This design was run with a modified .lib file in place of the original IHP SG13G2 PDK's. Gate delays, capacitances and power were changed (see the excerpt below), so these are not the results of the original IHP SG13G2. The PDK's .lef, .gds and wire RC files are unchanged.

[config.mk]
export PLATFORM = ihp-sg13g2
export DESIGN_NAME = instr_encoder
export DESIGN_NICKNAME = d
export VERILOG_FILES = /design/src/rtl/instr_encoder.sv
export SDC_FILE = /design/constraint.sdc
export NUM_CORES = 1
export LEC_CHECK = 0
export ABC_AREA = 0
export BUFFER_PORTS_ARGS = -buffer_cell sg13g2_buf_2
export CAP_MARGIN = 40
export CELL_PAD_IN_SITES_DETAIL_PLACEMENT = 0
export CELL_PAD_IN_SITES_GLOBAL_PLACEMENT = 1
export CORE_MARGIN = 22
export CORE_UTILIZATION = 50
export CTS_CLUSTER_DIAMETER = 40
export DETAILED_ROUTE_END_ITERATION = 12
export LIB_FILES = /design/modified/sg13g2_stdcell_typ_1p20V_25C.lib
export PLACE_DENSITY_LB_ADDON = 0.1
export SYNTH_ARGS = -nofsm -noshare
export SYNTH_HDL_FRONTEND = slang
export SYNTH_SLANG_ARGS = --single-unit
[constraint.sdc]
create_clock -name clk -period 4.9 [get_ports clk]
set_input_delay 0.49 -clock clk [delete_from_list [all_inputs] [get_ports clk]]
set_output_delay 0.49 -clock clk [all_outputs]
set_load 0.02 [all_outputs]
[src/rtl/instr_encoder.sv]
// RV32I instruction encoder: validates symbolic commands and packs legal ones into
// 32-bit words queued in a DEPTH-entry output FIFO; rejected commands pulse err.
module instr_encoder #(
    parameter int unsigned DEPTH = 4
) (
    input  logic                     clk,
    input  logic                     rst,
    input  logic                     in_valid,
    output logic                     in_ready,
    input  logic [4:0]               op,
    input  logic [4:0]               rd,
    input  logic [4:0]               rs1,
    input  logic [4:0]               rs2,
    input  logic [31:0]              imm,
    output logic                     out_valid,
    input  logic                     out_ready,
    output logic [31:0]              iword,
    output logic                     err,
    output logic [7:0]               err_count,
    output logic [$clog2(DEPTH):0]   level
);
    localparam int unsigned AW = $clog2(DEPTH);
    localparam logic [AW:0] FullLvl = (AW + 1)'(DEPTH);

    logic [31:0]   word;
    logic          legal;
    logic [2:0]    f3;
    logic          alt;
    logic          imm12_ok;
    logic          imm13_ok;

    logic [31:0]   mem_q [DEPTH];
    logic [AW-1:0] wr_ptr_q, rd_ptr_q;
    logic [AW:0]   level_q, level_d;
    logic          err_q;
    logic [7:0]    err_count_q;
    logic          accept, push, pop;

    // Sign-extension checks: upper bits must all equal the sign bit of the field.
    assign imm12_ok = (&imm[31:11]) | ~(|imm[31:11]);
    assign imm13_ok = (&imm[31:12]) | ~(|imm[31:12]);

    always_comb begin
        word  = '0;
        legal = 1'b0;
        f3    = 3'b000;
        alt   = 1'b0;
        if (op <= 5'd7) begin
            case (op[2:0])
                3'd0, 3'd1: f3 = 3'b000;
                3'd2:       f3 = 3'b001;
                3'd3:       f3 = 3'b100;
                3'd4, 3'd5: f3 = 3'b101;
                3'd6:       f3 = 3'b110;
                default:    f3 = 3'b111;
            endcase
            alt   = (op == 5'd1) || (op == 5'd5);
            word  = {1'b0, alt, 5'b0, rs2, rs1, f3, rd, 7'b0110011};
            legal = 1'b1;
        end else if (op <= 5'd11) begin
            case (op)
                5'd8:    f3 = 3'b000;
                5'd9:    f3 = 3'b100;
                5'd10:   f3 = 3'b110;
                default: f3 = 3'b111;
            endcase
            word  = {imm[11:0], rs1, f3, rd, 7'b0010011};
            legal = imm12_ok;
        end else if (op <= 5'd14) begin
            f3    = (op == 5'd12) ? 3'b001 : 3'b101;
            alt   = (op == 5'd14);
            word  = {1'b0, alt, 5'b0, imm[4:0], rs1, f3, rd, 7'b0010011};
            legal = ~(|imm[31:5]);
        end else if (op == 5'd15) begin
            word  = {imm[11:0], rs1, 3'b010, rd, 7'b0000011};
            legal = imm12_ok;
        end else if (op == 5'd16) begin
            word  = {imm[11:5], rs2, rs1, 3'b010, imm[4:0], 7'b0100011};
            legal = imm12_ok;
        end else if (op <= 5'd22) begin
            case (op)
                5'd17:   f3 = 3'b000;
                5'd18:   f3 = 3'b001;
                5'd19:   f3 = 3'b100;
                5'd20:   f3 = 3'b101;
                5'd21:   f3 = 3'b110;
                default: f3 = 3'b111;
            endcase
            word  = {imm[12], imm[10:5], rs2, rs1, f3, imm[4:1], imm[11], 7'b1100011};
            legal = ~imm[0] & imm13_ok;
        end
    end

    assign in_ready  = (level_q != FullLvl);
    assign out_valid = (level_q != '0);
    assign accept    = in_valid & in_ready;
    assign push      = accept & legal;
    assign pop       = out_valid & out_ready;

    always_comb begin
        level_d = level_q;
        case ({push, pop})
            2'b10:   level_d = level_q + 1'b1;
            2'b01:   level_d = level_q - 1'b1;
            default: level_d = level_q;
        endcase
    end

    always_ff @(posedge clk or posedge rst) begin
        if (rst) begin
            for (int i = 0; i < DEPTH; i++) begin
                mem_q[i] <= '0;
            end
            wr_ptr_q    <= '0;
            rd_ptr_q    <= '0;
            level_q     <= '0;
            err_q       <= 1'b0;
            err_count_q <= '0;
        end else begin
            if (push) begin
                mem_q[wr_ptr_q] <= word;
                wr_ptr_q        <= wr_ptr_q + AW'(1);
            end
            if (pop) begin
                rd_ptr_q <= rd_ptr_q + AW'(1);
            end
            level_q <= level_d;
            err_q   <= accept & ~legal;
            if (accept && !legal && err_count_q != 8'hFF) begin
                err_count_q <= err_count_q + 8'd1;
            end
        end
    end

    // Empty FIFO shows 0 rather than a stale entry.
    assign iword     = out_valid ? mem_q[rd_ptr_q] : 32'h0;
    assign err       = err_q;
    assign err_count = err_count_q;
    assign level     = level_q;
endmodule

[ihp-sg13g2_excerpts/config.mk]
# Some lines of ihp-sg13g2/config.mk
# The design's config.mk overrides what is set with ?=.
export DONT_USE_CELLS += \
sg13g2_lgcp_1 \
sg13g2_sighold \
sg13g2_slgcp_1 \
sg13g2_dfrbp_2
export IO_PLACER_V ?= Metal2
export IO_PLACER_H ?= Metal3
export CORE_MARGIN ?= 17.5
export PLACE_DENSITY ?= 0.65
export MIN_ROUTING_LAYER    ?= Metal2
export MAX_ROUTING_LAYER    ?= Metal5
[ihp-sg13g2_excerpts/tech.lef]
# Some lines of ihp-sg13g2/lef/sg13g2_tech.lef
LAYER Metal1
  TYPE ROUTING ;
  DIRECTION HORIZONTAL ;
  PITCH 0.42 ;
  WIDTH 0.16 ;
END Metal1
LAYER Metal2
  TYPE ROUTING ;
  DIRECTION VERTICAL ;
  PITCH 0.48 ;
  WIDTH 0.20 ;
END Metal2
LAYER Metal3
  TYPE ROUTING ;
  DIRECTION HORIZONTAL ;
  PITCH 0.42 ;
  WIDTH 0.20 ;
END Metal3
LAYER Metal4
  TYPE ROUTING ;
  DIRECTION VERTICAL ;
  PITCH 0.48 ;
  WIDTH 0.20 ;
END Metal4
LAYER Metal5
  TYPE ROUTING ;
  DIRECTION HORIZONTAL ;
  PITCH 0.42 ;
  WIDTH 0.20 ;
END Metal5
# Some lines of ihp-sg13g2/lef/sg13g2_stdcell.lef
SITE CoreSite
  CLASS CORE ;
  SIZE 0.48 BY 3.78 ;
END CoreSite
[ihp-sg13g2_excerpts/setRC.tcl]
# Some lines of ihp-sg13g2/setRC.tcl
# Resistance in kohm and capacitance in pF, per um of wire. Final timing uses extracted values instead.
set_layer_rc -layer Metal2 -resistance 2.53519E-03 -capacitance 1.69121E-04
set_layer_rc -layer Metal3 -resistance 1.54329E-03 -capacitance 1.82832E-04
set_layer_rc -layer Metal4 -resistance 6.31424E-04 -capacitance 1.66454E-04
set_layer_rc -layer Metal5 -resistance 6.84051E-04 -capacitance 8.57431E-05
set_wire_rc -signal -resistance 2.07259E-03 -capacitance 1.73072E-04
set_wire_rc -clock -resistance 2.48603E-03 -capacitance 1.44812E-04
[ihp-sg13g2_excerpts/modified/cells.lib]
/* Modified .lib (not the original IHP SG13G2 values) */
/* An excerpt, not the whole library; the values are the modified ones that the flow read. It holds,
   for a selection of cell families, the type with the most instances after synthesis of run 1. Some
   cells of the worst setup path after layout of run 1 are included. Some of that path's arcs have
   their delay table, with only the index points near the path's slews and loads. Of an arc's
   conditions, only those that set its delay on the path are kept. The other tables are samples, cut
   to their first index points. Everything else is left out. */
/* /design/modified/sg13g2_stdcell_typ_1p20V_25C.lib (modified) */
library (sg13g2_stdcell_typ_1p20V_25C) {
  delay_model : table_lookup;
  capacitive_load_unit (1,pf);
  leakage_power_unit : "1pW";
  time_unit : "1ns";
  voltage_unit : "1V";
  input_threshold_pct_fall : 50;
  input_threshold_pct_rise : 50;
  nom_voltage : 1.2;
  output_threshold_pct_fall : 50;
  output_threshold_pct_rise : 50;
  slew_lower_threshold_pct_fall : 20;
  slew_lower_threshold_pct_rise : 20;
  slew_upper_threshold_pct_fall : 80;
  slew_upper_threshold_pct_rise : 80;
  power_lut_template (POWER_7x7ds1) {
    variable_1 : input_transition_time;
    variable_2 : total_output_net_capacitance;
  }
  lu_table_template (TIMING_DELAY_7x7ds1) {
    variable_1 : input_net_transition;
    variable_2 : total_output_net_capacitance;
  }
  power_lut_template (passive_POWER_7x1ds1) {
    variable_1 : input_transition_time;
  }
  cell (sg13g2_a22oi_1) {
    area : 10.8486;
    cell_leakage_power : 177.747;
    pin (Y) {
      direction : "output";
      function : "!((A1*A2)+(B1*B2))";
      timing () {
        related_pin : "A1";
        timing_sense : negative_unate;
        timing_type : combinational;
        cell_rise (TIMING_DELAY_7x7ds1) {
          index_1 ("0.0186, 0.0966");
          index_2 ("0.001, 0.0234, 0.039");
          values ( \
            "0.0746239, 0.256059, 0.380523", \
            "0.113199, 0.302021, 0.427" \
          );
        }
      }
    }
    pin (A1) {
      direction : "input";
      capacitance : 0.00260703;
    }
    pin (A2) {
      direction : "input";
      capacitance : 0.00260038;
    }
    pin (B1) {
      direction : "input";
      capacitance : 0.00255181;
    }
    pin (B2) {
      direction : "input";
      capacitance : 0.00253293;
    }
  }
  cell (sg13g2_and2_1) {
    area : 9.072;
    cell_leakage_power : 162.38;
    pin (X) {
      direction : "output";
      function : "(A*B)";
      timing () {
        related_pin : "A";
        timing_sense : positive_unate;
        timing_type : combinational;
        cell_rise (TIMING_DELAY_7x7ds1) {
          index_1 ("0.0186, 0.0966");
          index_2 ("0.001, 0.0234");
          values ( \
            "0.0682864, 0.139134", \
            "0.101442, 0.173292" \
          );
        }
      }
    }
    pin (A) {
      direction : "input";
      capacitance : 0.00180522;
    }
    pin (B) {
      direction : "input";
      capacitance : 0.00180065;
    }
  }
  cell (sg13g2_buf_1) {
    area : 7.2576;
    cell_leakage_power : 157.753;
    pin (X) {
      direction : "output";
      function : "A";
      timing () {
        related_pin : "A";
        timing_sense : positive_unate;
        timing_type : combinational;
        cell_rise (TIMING_DELAY_7x7ds1) {
          index_1 ("0.174, 0.3294, 0.6408");
          index_2 ("0.0648, 0.108");
          values ( \
            "0.377888, 0.536517", \
            "0.419492, 0.577934", \
            "0.480001, 0.637854" \
          );
        }
      }
    }
    pin (A) {
      direction : "input";
      capacitance : 0.00162964;
    }
  }
  cell (sg13g2_dfrbpq_1) {
    area : 48.9888;
    cell_leakage_power : 908.718;
    pin (Q) {
      direction : "output";
      function : "IQ";
      timing () {
        related_pin : "CLK";
        timing_sense : non_unate;
        timing_type : rising_edge;
        cell_rise (TIMING_DELAY_7x7ds1) {
          index_1 ("0.0186, 0.0966, 0.174");
          index_2 ("0.039, 0.0648");
          values ( \
            "0.354928, 0.451234", \
            "0.4062, 0.502026", \
            "0.440419, 0.53623" \
          );
        }
      }
    }
    pin (CLK) {
      direction : "input";
      capacitance : 0.00188338;
      internal_power () {
        rise_power (passive_POWER_7x1ds1) {
          index_1 ("0.0186, 0.0966");
          values ( \
            "0.00961072, 0.00927463" \
          );
        }
      }
    }
    pin (D) {
      direction : "input";
      capacitance : 0.000965342;
    }
    pin (RESET_B) {
      direction : "input";
      capacitance : 0.00345893;
    }
    ff (IQ,IQN) {
      clear : "RESET_B'";
      clocked_on : "CLK";
      next_state : "D";
    }
  }
  cell (sg13g2_inv_1) {
    area : 5.4432;
    cell_leakage_power : 62.3732;
    pin (Y) {
      direction : "output";
      function : "!(A)";
      timing () {
        related_pin : "A";
        timing_sense : negative_unate;
        timing_type : combinational;
        cell_rise (TIMING_DELAY_7x7ds1) {
          index_1 ("0.0186, 0.0966");
          index_2 ("0.001, 0.0234, 0.039");
          values ( \
            "0.0205647, 0.0848969, 0.128137", \
            "0.0398334, 0.127379, 0.172342" \
          );
        }
      }
    }
    pin (A) {
      direction : "input";
      capacitance : 0.00260938;
    }
  }
  cell (sg13g2_mux4_1) {
    area : 38.1024;
    cell_leakage_power : 427.777;
    pin (X) {
      direction : "output";
      function : "(A0*(!S0*!S1))+(A1*(S0*!S1))+(A2*(!S0*S1))+(A3*(S0*S1))";
      timing () {
        related_pin : "S0";
        timing_sense : positive_unate;
        timing_type : combinational;
        when : "(!A2 * A3 * S1)";
        cell_rise (TIMING_DELAY_7x7ds1) {
          index_1 ("0.174, 0.3294, 0.6408");
          index_2 ("0.001, 0.0234");
          values ( \
            "0.155678, 0.22417", \
            "0.191666, 0.263451", \
            "0.244271, 0.322497" \
          );
        }
      }
      internal_power () {
        related_pin : "S1";
        rise_power (POWER_7x7ds1) {
          index_1 ("0.0186, 0.0966, 0.174");
          index_2 ("0.001, 0.0234, 0.039");
          values ( \
            "0.0124189, 0.0129186, 0.0129949", \
            "0.0129089, 0.0135141, 0.0135538", \
            "0.013363, 0.0138208, 0.013941" \
          );
        }
      }
    }
    pin (A0) {
      direction : "input";
      capacitance : 0.00253198;
    }
    pin (A1) {
      direction : "input";
      capacitance : 0.00251136;
    }
    pin (A2) {
      direction : "input";
      capacitance : 0.00253076;
    }
    pin (A3) {
      direction : "input";
      capacitance : 0.00258696;
    }
    pin (S0) {
      direction : "input";
      capacitance : 0.00750639;
    }
    pin (S1) {
      direction : "input";
      capacitance : 0.00456643;
    }
  }
  cell (sg13g2_nand2_1) {
    area : 7.2576;
    cell_leakage_power : 90.9951;
    pin (Y) {
      direction : "output";
      function : "!(A*B)";
      timing () {
        related_pin : "A";
        timing_sense : negative_unate;
        timing_type : combinational;
        cell_rise (TIMING_DELAY_7x7ds1) {
          index_1 ("0.0186, 0.0966");
          index_2 ("0.001, 0.0234");
          values ( \
            "0.0168113, 0.0642766", \
            "0.0323421, 0.0958396" \
          );
        }
      }
    }
    pin (A) {
      direction : "input";
      capacitance : 0.00210673;
    }
    pin (B) {
      direction : "input";
      capacitance : 0.00217403;
    }
  }
  cell (sg13g2_nor2b_1) {
    area : 9.072;
    cell_leakage_power : 164.125;
    pin (Y) {
      direction : "output";
      function : "!(A+!B_N)";
      timing () {
        related_pin : "B_N";
        timing_sense : positive_unate;
        timing_type : combinational;
        cell_rise (TIMING_DELAY_7x7ds1) {
          index_1 ("0.0186, 0.0966, 0.174");
          index_2 ("0.001, 0.0234");
          values ( \
            "0.0869876, 0.245871", \
            "0.127569, 0.286752", \
            "0.153657, 0.313058" \
          );
        }
      }
    }
    pin (A) {
      direction : "input";
      capacitance : 0.00219261;
    }
    pin (B_N) {
      direction : "input";
      capacitance : 0.00169945;
    }
  }
  cell (sg13g2_o21ai_1) {
    area : 9.072;
    cell_leakage_power : 155.767;
    pin (Y) {
      direction : "output";
      function : "!((A1+A2)*B1)";
      timing () {
        related_pin : "A1";
        timing_sense : negative_unate;
        timing_type : combinational;
        cell_rise (TIMING_DELAY_7x7ds1) {
          index_1 ("0.0186, 0.0966, 0.174");
          index_2 ("0.001, 0.0234, 0.039");
          values ( \
            "0.0594889, 0.199028, 0.294576", \
            "0.08486, 0.227868, 0.323668", \
            "0.101357, 0.252551, 0.348701" \
          );
        }
      }
      internal_power () {
        related_pin : "B1";
        rise_power (POWER_7x7ds1) {
          index_1 ("0.0186, 0.0966, 0.174");
          index_2 ("0.001, 0.0234, 0.039");
          values ( \
            "0.00239933, 0.00312693, 0.00311613", \
            "0.00218205, 0.00279254, 0.00284775", \
            "0.00239212, 0.0025876, 0.00278078" \
          );
        }
      }
    }
    pin (A1) {
      direction : "input";
      capacitance : 0.00262981;
    }
    pin (A2) {
      direction : "input";
      capacitance : 0.00260567;
    }
    pin (B1) {
      direction : "input";
      capacitance : 0.00250351;
    }
  }
  cell (sg13g2_or2_1) {
    area : 9.072;
    cell_leakage_power : 203.364;
    pin (X) {
      direction : "output";
      function : "(A+B)";
      timing () {
        related_pin : "A";
        timing_sense : positive_unate;
        timing_type : combinational;
        cell_rise (TIMING_DELAY_7x7ds1) {
          index_1 ("0.0186, 0.0966");
          index_2 ("0.001, 0.0234, 0.039");
          values ( \
            "0.059185, 0.128458, 0.174063", \
            "0.0982069, 0.168029, 0.21369" \
          );
        }
      }
    }
    pin (A) {
      direction : "input";
      capacitance : 0.00232062;
    }
    pin (B) {
      direction : "input";
      capacitance : 0.00215929;
    }
  }
  cell (sg13g2_tielo) {
    area : 7.2576;
    cell_leakage_power : 114.539;
    pin (L_LO) {
      direction : "output";
      function : "0";
    }
  }
  cell (sg13g2_xnor2_1) {
    area : 14.5152;
    cell_leakage_power : 315.523;
    pin (Y) {
      direction : "output";
      function : "!(A^B)";
      timing () {
        related_pin : "A";
        timing_sense : non_unate;
        timing_type : combinational;
        cell_rise (TIMING_DELAY_7x7ds1) {
          index_1 ("0.0186, 0.0966, 0.174");
          index_2 ("0.001, 0.0234, 0.039");
          values ( \
            "0.0451488, 0.154724, 0.229368", \
            "0.0680084, 0.181424, 0.25637", \
            "0.0822092, 0.204485, 0.280078" \
          );
        }
      }
    }
    pin (A) {
      direction : "input";
      capacitance : 0.00399147;
    }
    pin (B) {
      direction : "input";
      capacitance : 0.0036127;
    }
  }
}
The following results are with the modified .lib, not the original.
# --- Cells and area after synthesis of run 1, for the excerpt's cell types ---
synth_cells_by_type:
  columns: ["cell_type", "n", "area_um2"]
  rows:
  - ["dfrbpq_1", 132, 6466.5]
  - ["nand2_1", 119, 863.7]
  - ["o21ai_1", 116, 1052.4]
  - ["nor2b_1", 31, 281.2]
  - ["mux4_1", 29, 1105.0]
  - ["buf_1", 26, 188.7]
  - ["inv_1", 21, 114.3]
  - ["a22oi_1", 16, 173.6]
  - ["xnor2_1", 12, 174.2]
  - ["and2_1", 4, 36.3]
  - ["or2_1", 3, 27.2]
  - ["tielo", 1, 7.3]
  - ["types not in the excerpt (21)", 142, 2226.3]
  - ["total", 652, 12716.5]

# --- Slew, load and delay along the final worst setup path of run 1 ---
# With extracted wires. A load is pins plus wire; the timer also models wire resistance, so a delay can differ from the table's value at that load.
layout_path_start:
  path_kind: "register -> output"
  launch_clock_arrival_ns: 0.4536
layout_arcs:
  columns: ["cell_type", "pins", "edge_in_out", "input_wire_delay_ns", "input_transition_ns", "fanout", "output_load_pF", "arc_delay_ns", "t_out_ns"]
  rows:
  - ["dfrbpq_1", "CLK->Q", "rise->rise", 0.0000, 0.0278, 7, 0.0528, 0.4120, 0.8656]
  - ["buf_1", "A->X", "rise->rise", 0.0004, 0.2921, 7, 0.0787, 0.4594, 1.3255]
  - ["buf_1", "A->X", "rise->rise", 0.0021, 0.4273, 8, 0.0941, 0.5446, 1.8722]
  - ["mux4_1", "S0->X", "rise->rise", 0.0012, 0.5090, 1, 0.0123, 0.2599, 2.1332]
  - ["nor2b_1", "B_N->Y", "rise->rise", 0.0003, 0.0652, 1, 0.0041, 0.1333, 2.2668]
  - ["buf_2", "A->X", "rise->rise", 0.0000, 0.0836, 1, 0.0222, 0.1584, 2.4253]
layout_capture:
  t_arrival_ns: 2.4256
  required_ns: 4.4100
  setup_slack_ns: 1.9844

The following results are with the modified .lib, not the original.
==> results by group, run 1 <==
Status
  – Status: finished with violations
  – Failing checks: max-fanout violations

Worst setup path
  – Max FO, Critical Path: 8
  – WS Path Type: reg -> out
  – Crit-path cells: buf_1 > buf_1 > mux4_1 > nor2b_1 > buf_2
  – CP peak stage delay: between 0.5 and 0.6 ns
  – Most Frequent Cell on Critical Path: buf_1
  – Worst Path Required: 4.41 ns
  – Critical path data arrival time: 2.43 ns
  – CP max-delay cell: buf_1
  – R2R cell count: 9
  – Critical path endpoint category: output pin
  – Delay-heaviest family, CP: buffers and inverters
  – CP startpoint kind: flop
  – Critical path buffers and inverters: 3
  – Critical Path Stages: 5

Timing
  – Slew at the pin with the worst max-slew slack: 0.5090 ns
  – Final Setup Violations: 0
  – Worst slew margin: 0.7970
  – Final hold vios: 0
  – Final min period: roughly 2.9 ns
  – Pins over their fanout limit: 1
  – Setup tns final: 0 ns
  – Fmax: 343.0 MHz
  – Count of pins over their slew limit: 0
  – Worst setup margin: 1.984 ns
  – Fin Clk Skew: 0.01623 ns
  – Fin crit share: 0.5950
  – RSZ-0062 raised after global routing: no

Layout
  – Diode count: 0
  – Fillers: 1347
  – Area growth syn-to-layout: 13.93%
  – Final net count: 875
  – Share of post-route cells with drive strength above 1: 0.1900

Synthesis
  – Most instantiated cells after synthesis: 132 x dfrbpq_1, 119 x nand2_1, 116 x o21ai_1, 31 x nor2b_1, 29 x mux4_1
  – Cell taking the most area after synthesis: dfrbpq_1
  – Syn_area_per_cell: 19.50 um^2
  – Most used flip-flop cell after synthesis: dfrbpq_1
  – Top-area cell type share of the netlist area: 0.5085
  – Sequential fraction of the synthesis area: 0.5085
  – Ys Warns: 1
  – Synthesis-stage register bit count: 132
  – Netlist cell types: 33
  – Post-synthesis cell count: 652
  – Most frequent cell after synthesis: dfrbpq_1
  – Synth Cell Area: 0.01272 mm^2
  – Cells taking the most area after synthesis: dfrbpq_1 51%, mux4_1 8.7%, o21ai_1 8.3%

Power
  – Leak: 1434 nW
  – Combinational Power Share: 0.278
  – Power per cell area: around 350 mW/mm^2
  – Internal Dissipation: 4.080 mW
  – VDD IR max: around 6.2 mV
  – Psw: 972.3 uW
  – Clk network pwr share: 0.328
  – Sw frac: 0.1924
  – Seq pwr share: 0.394

Drt
  – Post-DR vias/cell: 6.487
  – Initial DRT Pass Iterations: 4
  – Avg WL per Cell: 30.21 um
  – Detailed-route wire length: approximately 25000 um
  – # DRC: 0
  – Iteration-0 DRC Markers: 209
  – Via count: 5326
  – Routed Antenna Nets: 0

Clock network
  – Clock latency at the later pin of the worst-skew pair: 0.46 ns
  – Cts hold-fix bufs: 0
  – Setup fix buffers added after clock tree synthesis: 0
  – CTS tree: built
  – CTS Sinks: 132
  – CTS root buffer: buf_8
  – Clock transition at path regs: 0.03 ns
  – Post-CTS Resized: 0
  – Cts bufs inserted: 49
  – Htree depth: 5
  – Clock Tree Buf Depth: 3

Job
  – Max-Cap Viols: 0

Global route
  – Number of global-route vias before repair: ~5.7k
  – Global Route Usage Sum: 0.08103
  – Largest net degree at the start of global routing: 17
  – First-pass GRT wire length: 38640 um
  – Initial antenna violation count: 0
  – Grt ovf: 0

Die
  – Die area: 0.04140 mm^2
  – Core footprint: 0.02530 mm^2
  – Rows: 42
  – Initial Util: 0.5027
  – DIE WIDTH: about 200 um
  – Die Ht: 203.5 um
  – Tap Cells: 0
  – IO Count: approximately 100

Placement
  – DP HPWL: around 19000 um
  – Routability cong.: 0.5736
  – Setup WS pre-CTS: 1.878 ns
  – Port bufs: 99

Hold path
  – Min-Delay Path Class: in -> reg
  – Hold Path Depth: 3
[registers in the layout, summed over array words and instances, names as in the netlist]
name,flops
err,1
err_count,8
mem_q,116
rd_ptr_q,2
level,3
wr_ptr_q,2
[final cells by class]
| class | instances | area [um^2] | share of cell area |
|---|---|---|---|
| clock buffers | 53 | 1540 | 0.1063 |
| inverters | 21 | 114.3 | 0.007890 |
| multi-input cells | 435 | 4881 | 0.3369 |
| flip-flops and latches | 132 | 6467 | 0.4463 |
| tie cells | 2 | 14.52 | 0.001002 |
| repair buffers | 178 | 1471 | 0.1016 |
[worst paths after layout]
kind	start	end	slack (ns)
max	rd_ptr_q[0]	iword[14]	1.98
min	rs1[3]	mem_q[18]	0.26
max reg2reg	level[1]	mem_q[5]	2.93
min reg2reg	mem_q[1]	mem_q[1]	0.33
max in group asynchronous	rst	mem_q[108]	3.20
min in group asynchronous	rst	mem_q[31]	0.55
[metal layers]
metal / routed length (um) / global-route usage
Metal2: 13000 / 0.1973
Metal3: 11350 / 0.1337
Metal4: 450 / 0
Metal5: 7 / 0
[power by group through the flow]
stage | Combinational (mW) | Clock (mW) | Sequential [mW]
floorplan | 1.13 | 0 | 1.96
global placement | 1.41 | 0 | 1.99
detailed placement | 1.42 | 0 | 2.00
CTS | 1.43 | 1.66 | 1.99
global route | 1.53 | 1.72 | 2.03
finish | 1.41 | 1.66 | 1.99
[placed cells by master (no fill, tap or decap), drive strengths merged]
| cell type | n |
|---|---|
| a21o | 5 |
| a21oi | 14 |
| a221oi | 1 |
| a22oi | 16 |
| and2 | 4 |
| and3 | 3 |
| and4 | 2 |
| buf | 231 |
| dfrbpq | 132 |
| inv | 21 |
| mux2 | 14 |
| mux4 | 29 |
| nand2 | 119 |
| nand2b | 9 |
| nand3 | 5 |
| nand4 | 11 |
| nor2 | 19 |
| nor2b | 31 |
| nor3 | 11 |
| nor4 | 9 |
| o21ai | 116 |
| or2 | 3 |
| or3 | 1 |
| tielo | 2 |
| xnor2 | 12 |
| xor2 | 1 |
[metrics by stage]
stage	total power, mW	hold slack, ns	util	instance area [um^2]	instances
final	5.053	0.2603	0.5726	14490	821
after global routing	5.274	0.2443	0.5726	14490	821
after CTS	5.085	0.2325	0.5726	14490	821
after detailed placement	3.426	0.3201	0.5118	12950	768
after global placement	3.396	0.3159	0.5118	12950	768
after floorplan	3.093	0.3053	-	12720	653
[worst register-to-register path, stage delays in order (launching register included)]
cell and delay [ns]:
dfrbpq_1 0.24, buf_1 0.19, nor2_1 0.07, nand2_1 0.04
and2_1 0.15, nand4_1 0.30, buf_1 0.26, buf_1 0.20
buf_1 0.22, mux2_1 0.14
[cell families after synthesis]
logic type | count (synthesis) | synth area share
other cells | 1 | 0.0005707
flops | 132 | 0.5085
compound gates | 152 | 0.1130
buf+inv | 84 | 0.1072
xor+xnor | 13 | 0.01484
mux | 43 | 0.1069
simple gates | 227 | 0.1491
No activity file was read; power rests on OpenSTA's default activity.
==> run 2, diff against run 1 <==
- CORE_UTILIZATION: 50 -> 43
- clock period: 4.9 -> 2.5 ns (I/O delays scaled with it)
The following results are with the modified .lib, not the original.
==> results by group, run 2 (synthesis results as in run 1) <==
Drt
  – Initial DRT Pass Iterations: 4 (unchanged)
  – Iteration-0 DRC Markers: 239 (+14%)
  – # DRC: 0 (unchanged)
  – Post-DR vias/cell: 6.460 (-0.42%)
  – Avg WL per Cell: 31.28 um (+3.5%)
  – Via count: 5381 (+1.0%)
  – Detailed-route wire length: 26060 um (+5.1%)
  – Routed Antenna Nets: 0 (unchanged)

Global route
  – Global Route Usage Sum: 0.07689 (-0.004133)
  – Grt ovf: 0 (unchanged)
  – Number of global-route vias before repair: 5664 (-1.0%)
  – First-pass GRT wire length: 40010 um (+3.6%)
  – Initial antenna violation count: 0 (unchanged)
  – Largest net degree at the start of global routing: 17 (unchanged)

Clock network
  – Setup fix buffers added after clock tree synthesis: 0 (unchanged)
  – Htree depth: 5 (unchanged)
  – Clock transition at path regs: 0.03 ns (about the same)
  – Clock latency at the later pin of the worst-skew pair: 0.45 ns (about the same)
  – CTS tree: built
  – CTS root buffer: buf_8
  – Cts bufs inserted: 49 (unchanged)
  – CTS Sinks: 132 (unchanged)
  – Clock Tree Buf Depth: 3 (unchanged)

Die
  – Tap Cells: 0 (unchanged)
  – IO Count: 102 (unchanged)
  – Die area: 0.04665 mm^2 (+13%)
  – Core footprint: 0.02923 mm^2 (+16%)
  – Die Ht: 216.0 um (+6.1%)
  – Rows: 45 (+7.1%)
  – Initial Util: 0.4351 (-0.06758)
  – DIE WIDTH: 216.0 um (+6.1%)

Worst setup path
  – Critical Path Start: rd_ptr_q[0]
  – CP startpoint kind: flop
  – Max FO, Critical Path: 8 (unchanged)
  – RR Startpoint: level[1]
  – Critical path data arrival time: 1.98 ns (-0.45 ns)
  – Worst R2R End: mem_q[85]
  – Crit path capture: iword[7]
  – WS Path Type: reg -> out
  – R2R cell count: 8 (-1)
  – Worst Path Required: 2.25 ns (-2.16 ns)
  – Setup slack, reg-to-reg: 0.84 ns (-2.09 ns)
  – Critical path endpoint category: output pin

Placement
  – Port bufs: 99 (unchanged)
  – DP HPWL: 20230 um (+5.1%)
  – Post-DP Area: 0.01303 mm^2 (+0.64%)
  – Setup WS pre-CTS: 0.2340 ns (-1.644 ns)
  – Routability cong.: 0.5626 (-1.9%)

Timing
  – Setup tns final: 0 ns (unchanged)
  – Final min period: between 2 and 2.5 ns
  – Worst slew margin: 0.7862 (-0.01086)
  – Count of pins over their slew limit: 0 (unchanged)
  – Fin crit share: 0.8933
  – Final hold vios: 0 (unchanged)
  – Slew at the pin with the worst max-slew slack: 0.5362 ns (+0.02723 ns)
  – RSZ-0062 raised after global routing: no
  – Pins over their fanout limit: 1 (unchanged)
  – Final Setup Violations: 0 (unchanged)
  – Worst setup margin: 0.2667 ns (-1.718 ns)
  – Fmax: 447.8 MHz
  – Fin Clk Skew: 0.01010 ns (-0.006134 ns)

Hold path
  – Min-delay src: rs1[0]
  – Min-Delay Path Class: in -> reg

Status
  – Failing checks: max-fanout violations
  – Status: finished with violations

Power
  – Power per cell area: 679.5 mW/mm^2 (+95%)
  – VDD IR max: 15.02 mV (+140%)
  – Pwr Total: 9.939 mW (+97%)
  – Leak: 1887 nW (+32%)

Layout
  – Top reg by flops: mem_q
  – Final Util: 0.5004 (-0.07221)
  – Area growth syn-to-layout: 15.02%
  – Final net count: 887 (+1.4%)
  – Max reg flops: 116 (unchanged)
  – Commonest non-fill, non-tap cell in the layout: dfrbpq_1
  – Design area: 0.01463 mm^2 (+0.96%)
  – Share of post-route cells with drive strength above 1: 0.2005 (+0.01047)
  – Diode count: 0 (unchanged)
  – Commonest non-fill, non-tap cells in the layout: 132 x dfrbpq_1, 119 x nand2_1, 116 x o21ai_1

Job
  – Max-Cap Viols: 0 (unchanged)
## run 2: worst min-delay path by stage
stage	cells past startpoint	slack, ns	to
6_report	3	0.03	mem_q[15]
5_1_grt	3	0.01	rd_ptr_q[1]
4_1_cts	3	0.007	mem_q[15]
3_5_place_dp	1	0.32	mem_q[65]
3_3_place_gp	2	0.32	mem_q[58]
2_1_floorplan	1	0.31	mem_q[65]
## run 2: power breakdown
| group | switching (mW) | total (mW) | internal (mW) |
|---|---|---|---|
| sequential | 0.307 | 3.90 | 3.60 |
| combinational | 0.997 | 2.78 | 1.79 |
| clock | 0.622 | 3.25 | 2.63 |
| total | 1.93 | 9.94 | 8.01 |
## run 2: through the flow
stage                     std cells  hold WS, ns
after global placement          777       0.3158
after detailed placement        777       0.3190
after global routing            833     0.009712
final                           833      0.03245
after floorplan                 653       0.3053
after CTS                       833     0.006613
## run 2: area by class of cell
cell class	instances	area, um^2
fill	1684	14600
clock buffer	53	1540
inverter	21	114.3
multi-input combinational	435	4888
timing repair buffer	190	1604
sequential	132	6467
tie	2	14.52
## run 2: timing repair
item	4_1_cts	5_1_grt
hold endpoints to repair	7	0
hold buffers	3	0
endpoints found under the setup margin	9	0
gates resized for setup	1	0
## run 2: metal layers
layer	track usage	up-vias	wire length [um]
Metal2	0.1898	2564	13850
Metal3	0.1249	61	11880
Metal4	0	2	327
Metal5	0	-	3
Metal1	-	2754	-
## run 2: critical path, stage by stage, from the launching register on
cell      delay (ns)
dfrbpq_1        0.38
buf_2           0.31
buf_2           0.35
mux4_1          0.26
nor2b_1         0.09
buf_2           0.14
==> run 3, diff against run 2 <==
- PLACE_DENSITY: not set -> 0.75
- PLACE_DENSITY_LB_ADDON: 0.1 -> not set
The following results are with the modified .lib, not the original.
==> results by group, run 3 (synthesis results as in run 1) <==
Placement
  – DP HPWL: 20190 um (-0.19%)
  – Port bufs: 99 (unchanged)
  – Routability cong.: 0.5691 (+1.2%)
  – Post-DP Area: 0.01303 mm^2 (about the same)

Power
  – VDD IR max: 18.52 mV (+23%)
  – Combinational Power Share: 0.281 (about the same)
  – Pwr Total: 9.936 mW (about the same)
  – Psw: 1.925 mW (about the same)
  – Power per cell area: 680.2 mW/mm^2 (+0.11%)
  – Sw frac: 0.1937 (about the same)
  – Leak: 1906 nW (+1.0%)
  – Clk network pwr share: 0.325 (-0.002)
  – Seq pwr share: 0.394 (about the same)
  – Internal Dissipation: 8.010 mW (about the same)

Worst setup path
  – Critical path buffers and inverters: 3 (unchanged)
  – Setup slack, reg-to-reg: 0.86 ns (+0.02 ns)
  – Critical Path Start: rd_ptr_q[0]
  – CP peak stage delay: 0.41 ns (+0.03 ns)
  – Delay-heaviest family, CP: buffers and inverters
  – Worst Path Required: 2.25 ns (about the same)
  – WS Path Type: reg -> out
  – Critical path endpoint category: output pin
  – Critical Path Stages: 5 (unchanged)
  – Worst R2R End: mem_q[23]
  – Crit path capture: iword[6]
  – R2R cell count: 8 (unchanged)
  – CP startpoint kind: flop
  – Max FO, Critical Path: 7 (-1)
  – Critical path data arrival time: 2.01 ns (+0.03 ns)
  – Crit-path cells: buf_2 > buf_2 > mux4_1 > nor2b_1 > buf_2
  – RR Startpoint: level[1]
  – Most Frequent Cell on Critical Path: buf_2
  – CP max-delay cell: dfrbpq_1

Layout
  – Max reg flops: 116 (unchanged)
  – Area growth syn-to-layout: 14.87%
  – Top reg by flops: mem_q
  – Final net count: 886 (-0.11%)
  – Final Util: 0.4998 (-0.0006830)
  – Commonest non-fill, non-tap cell in the layout: dfrbpq_1
  – Commonest non-fill, non-tap cells in the layout: 132 x dfrbpq_1, 119 x nand2_1, 116 x o21ai_1
  – Diode count: 0 (unchanged)
  – Share of post-route cells with drive strength above 1: 0.1983 (-0.002163)
  – Design area: 0.01461 mm^2 (-0.14%)

Clock network
  – Clock latency at the later pin of the worst-skew pair: 0.45 ns (about the same)
  – Clock transition at path regs: 0.03 ns (about the same)
  – Setup fix buffers added after clock tree synthesis: 0 (unchanged)
  – Clock Tree Buf Depth: 3 (unchanged)
  – Cts bufs inserted: 49 (unchanged)
  – CTS tree: built
  – Htree depth: 5 (unchanged)
  – CTS root buffer: buf_8
  – CTS Sinks: 132 (unchanged)

Global route
  – Initial antenna violation count: 0 (unchanged)
  – Number of global-route vias before repair: 5559 (-1.9%)
  – Grt ovf: 0 (unchanged)
  – First-pass GRT wire length: 38920 um (-2.7%)
  – Largest net degree at the start of global routing: 17 (unchanged)
  – Global Route Usage Sum: 0.07418 (-0.002715)

Die
  – Rows: 45 (unchanged)
  – Core footprint: 0.02923 mm^2 (unchanged)
  – Die area: 0.04665 mm^2 (unchanged)
  – IO Count: 102 (unchanged)
  – Die Ht: 216.0 um (unchanged)
  – DIE WIDTH: 216.0 um (unchanged)
  – Initial Util: 0.4351 (unchanged)
  – Tap Cells: 0 (unchanged)

Drt
  – Routed Antenna Nets: 0 (unchanged)
  – Via count: 5383 (+0.037%)
  – Avg WL per Cell: 30.91 um (-1.2%)
  – Iteration-0 DRC Markers: 231 (-3.3%)
  – Post-DR vias/cell: 6.470 (+0.16%)
  – Detailed-route wire length: 25720 um (-1.3%)
  – # DRC: 0 (unchanged)
  – Initial DRT Pass Iterations: 4 (unchanged)

Timing
  – Fin Clk Skew: 0.007376 ns (-0.002723 ns)
  – Pins over their fanout limit: 1 (unchanged)
  – Worst slew margin: 0.8048 (+0.01865)
  – Final min period: 2.260 ns (+0.02679 ns)
  – Setup tns final: 0 ns (unchanged)
  – Count of pins over their slew limit: 0 (unchanged)
  – RSZ-0062 raised after global routing: no
  – Slew at the pin with the worst max-slew slack: 0.4894 ns (-0.04677 ns)
  – Hold slack: 0.03082 ns (-0.001629 ns)
  – Final hold vios: 0 (unchanged)
  – Fin crit share: 0.9040 (+0.01071)
  – Final Setup Violations: 0 (unchanged)
  – Fmax: 442.5 MHz (-1.2%)

Job
  – Max-Cap Viols: 0 (unchanged)

Hold path
  – Min-Delay Path Class: in -> reg

Status
  – Status: finished with violations
  – Failing checks: max-fanout violations
## run 3: cell count changes in the layout (fill, tap and decap cells not counted)
cell	before	now
dlygate4sd3_1	3	2
buf_1	78	80
buf_2	113	111
## run 3: per-layer routing
metal / global-route usage / vias up / wire [um]
Metal4: 0 / 0 / 293
Metal1: - / 2752 / -
Metal2: 0.1854 / 2557 / 13870
Metal5: 0 / - / 0
Metal3: 0.1186 / 74 / 11560
## run 3: what timing repair did
item                                   CTS  global route
setup endpoints to repair                0             7
gates resized for setup                  0             1
hold buffers                             1             1
endpoints found under the hold margin    1             1
## run 3: worst min path at each step
stage	start	end	slack [ns]	cells after the start
2_1_floorplan	mem_q[65]	mem_q[65]	0.31	1
3_3_place_gp	mem_q[87]	mem_q[87]	0.32	2
3_5_place_dp	mem_q[77]	mem_q[77]	0.32	2
4_1_cts	rs1[2]	mem_q[17]	0.01	3
5_1_grt	rs1[0]	mem_q[79]	0.002	3
6_report	rs1[0]	mem_q[47]	0.03	3
## run 3: layout make-up
| type | instances | area, um^2 |
|---|---|---|
| Fill cell | 1656 | 14620 |
| Multi-Input combinational cell | 435 | 4888 |
| Clock buffer | 53 | 1540 |
| Timing Repair Buffer | 189 | 1584 |
| Inverter | 21 | 114.3 |
| Tie cell | 2 | 14.52 |
| Sequential cell | 132 | 6467 |
## run 3: worst register-to-register path: cells and delay by family, from the launching register on
kind                   cells  stage delay, ns
and+or+nand+nor            4            0.44
AOI/OAI and AO/OA          1            0.11
buffers and inverters      3            0.66
DFF                        1            0.25
## run 3: stage by stage
step	setup WS, ns	std cells
6_report	0.2399	832
5_1_grt	0.06984	832
4_1_cts	0.1113	831
3_5_place_dp	0.1945	777
3_3_place_gp	0.2847	777
2_1_floorplan	0.3265	653
## run 3: power by group through the flow
stage / Combinational (mW) / Clock, mW / Sequential [mW]
6_report: 2.79 / 3.23 / 3.91
5_1_grt: 3.01 / 3.36 / 3.98
4_1_cts: 2.83 / 3.25 / 3.92
3_5_place_dp: 2.82 / 0 / 3.94
3_3_place_gp: 2.78 / 0 / 3.91
2_1_floorplan: 2.22 / 0 / 3.84
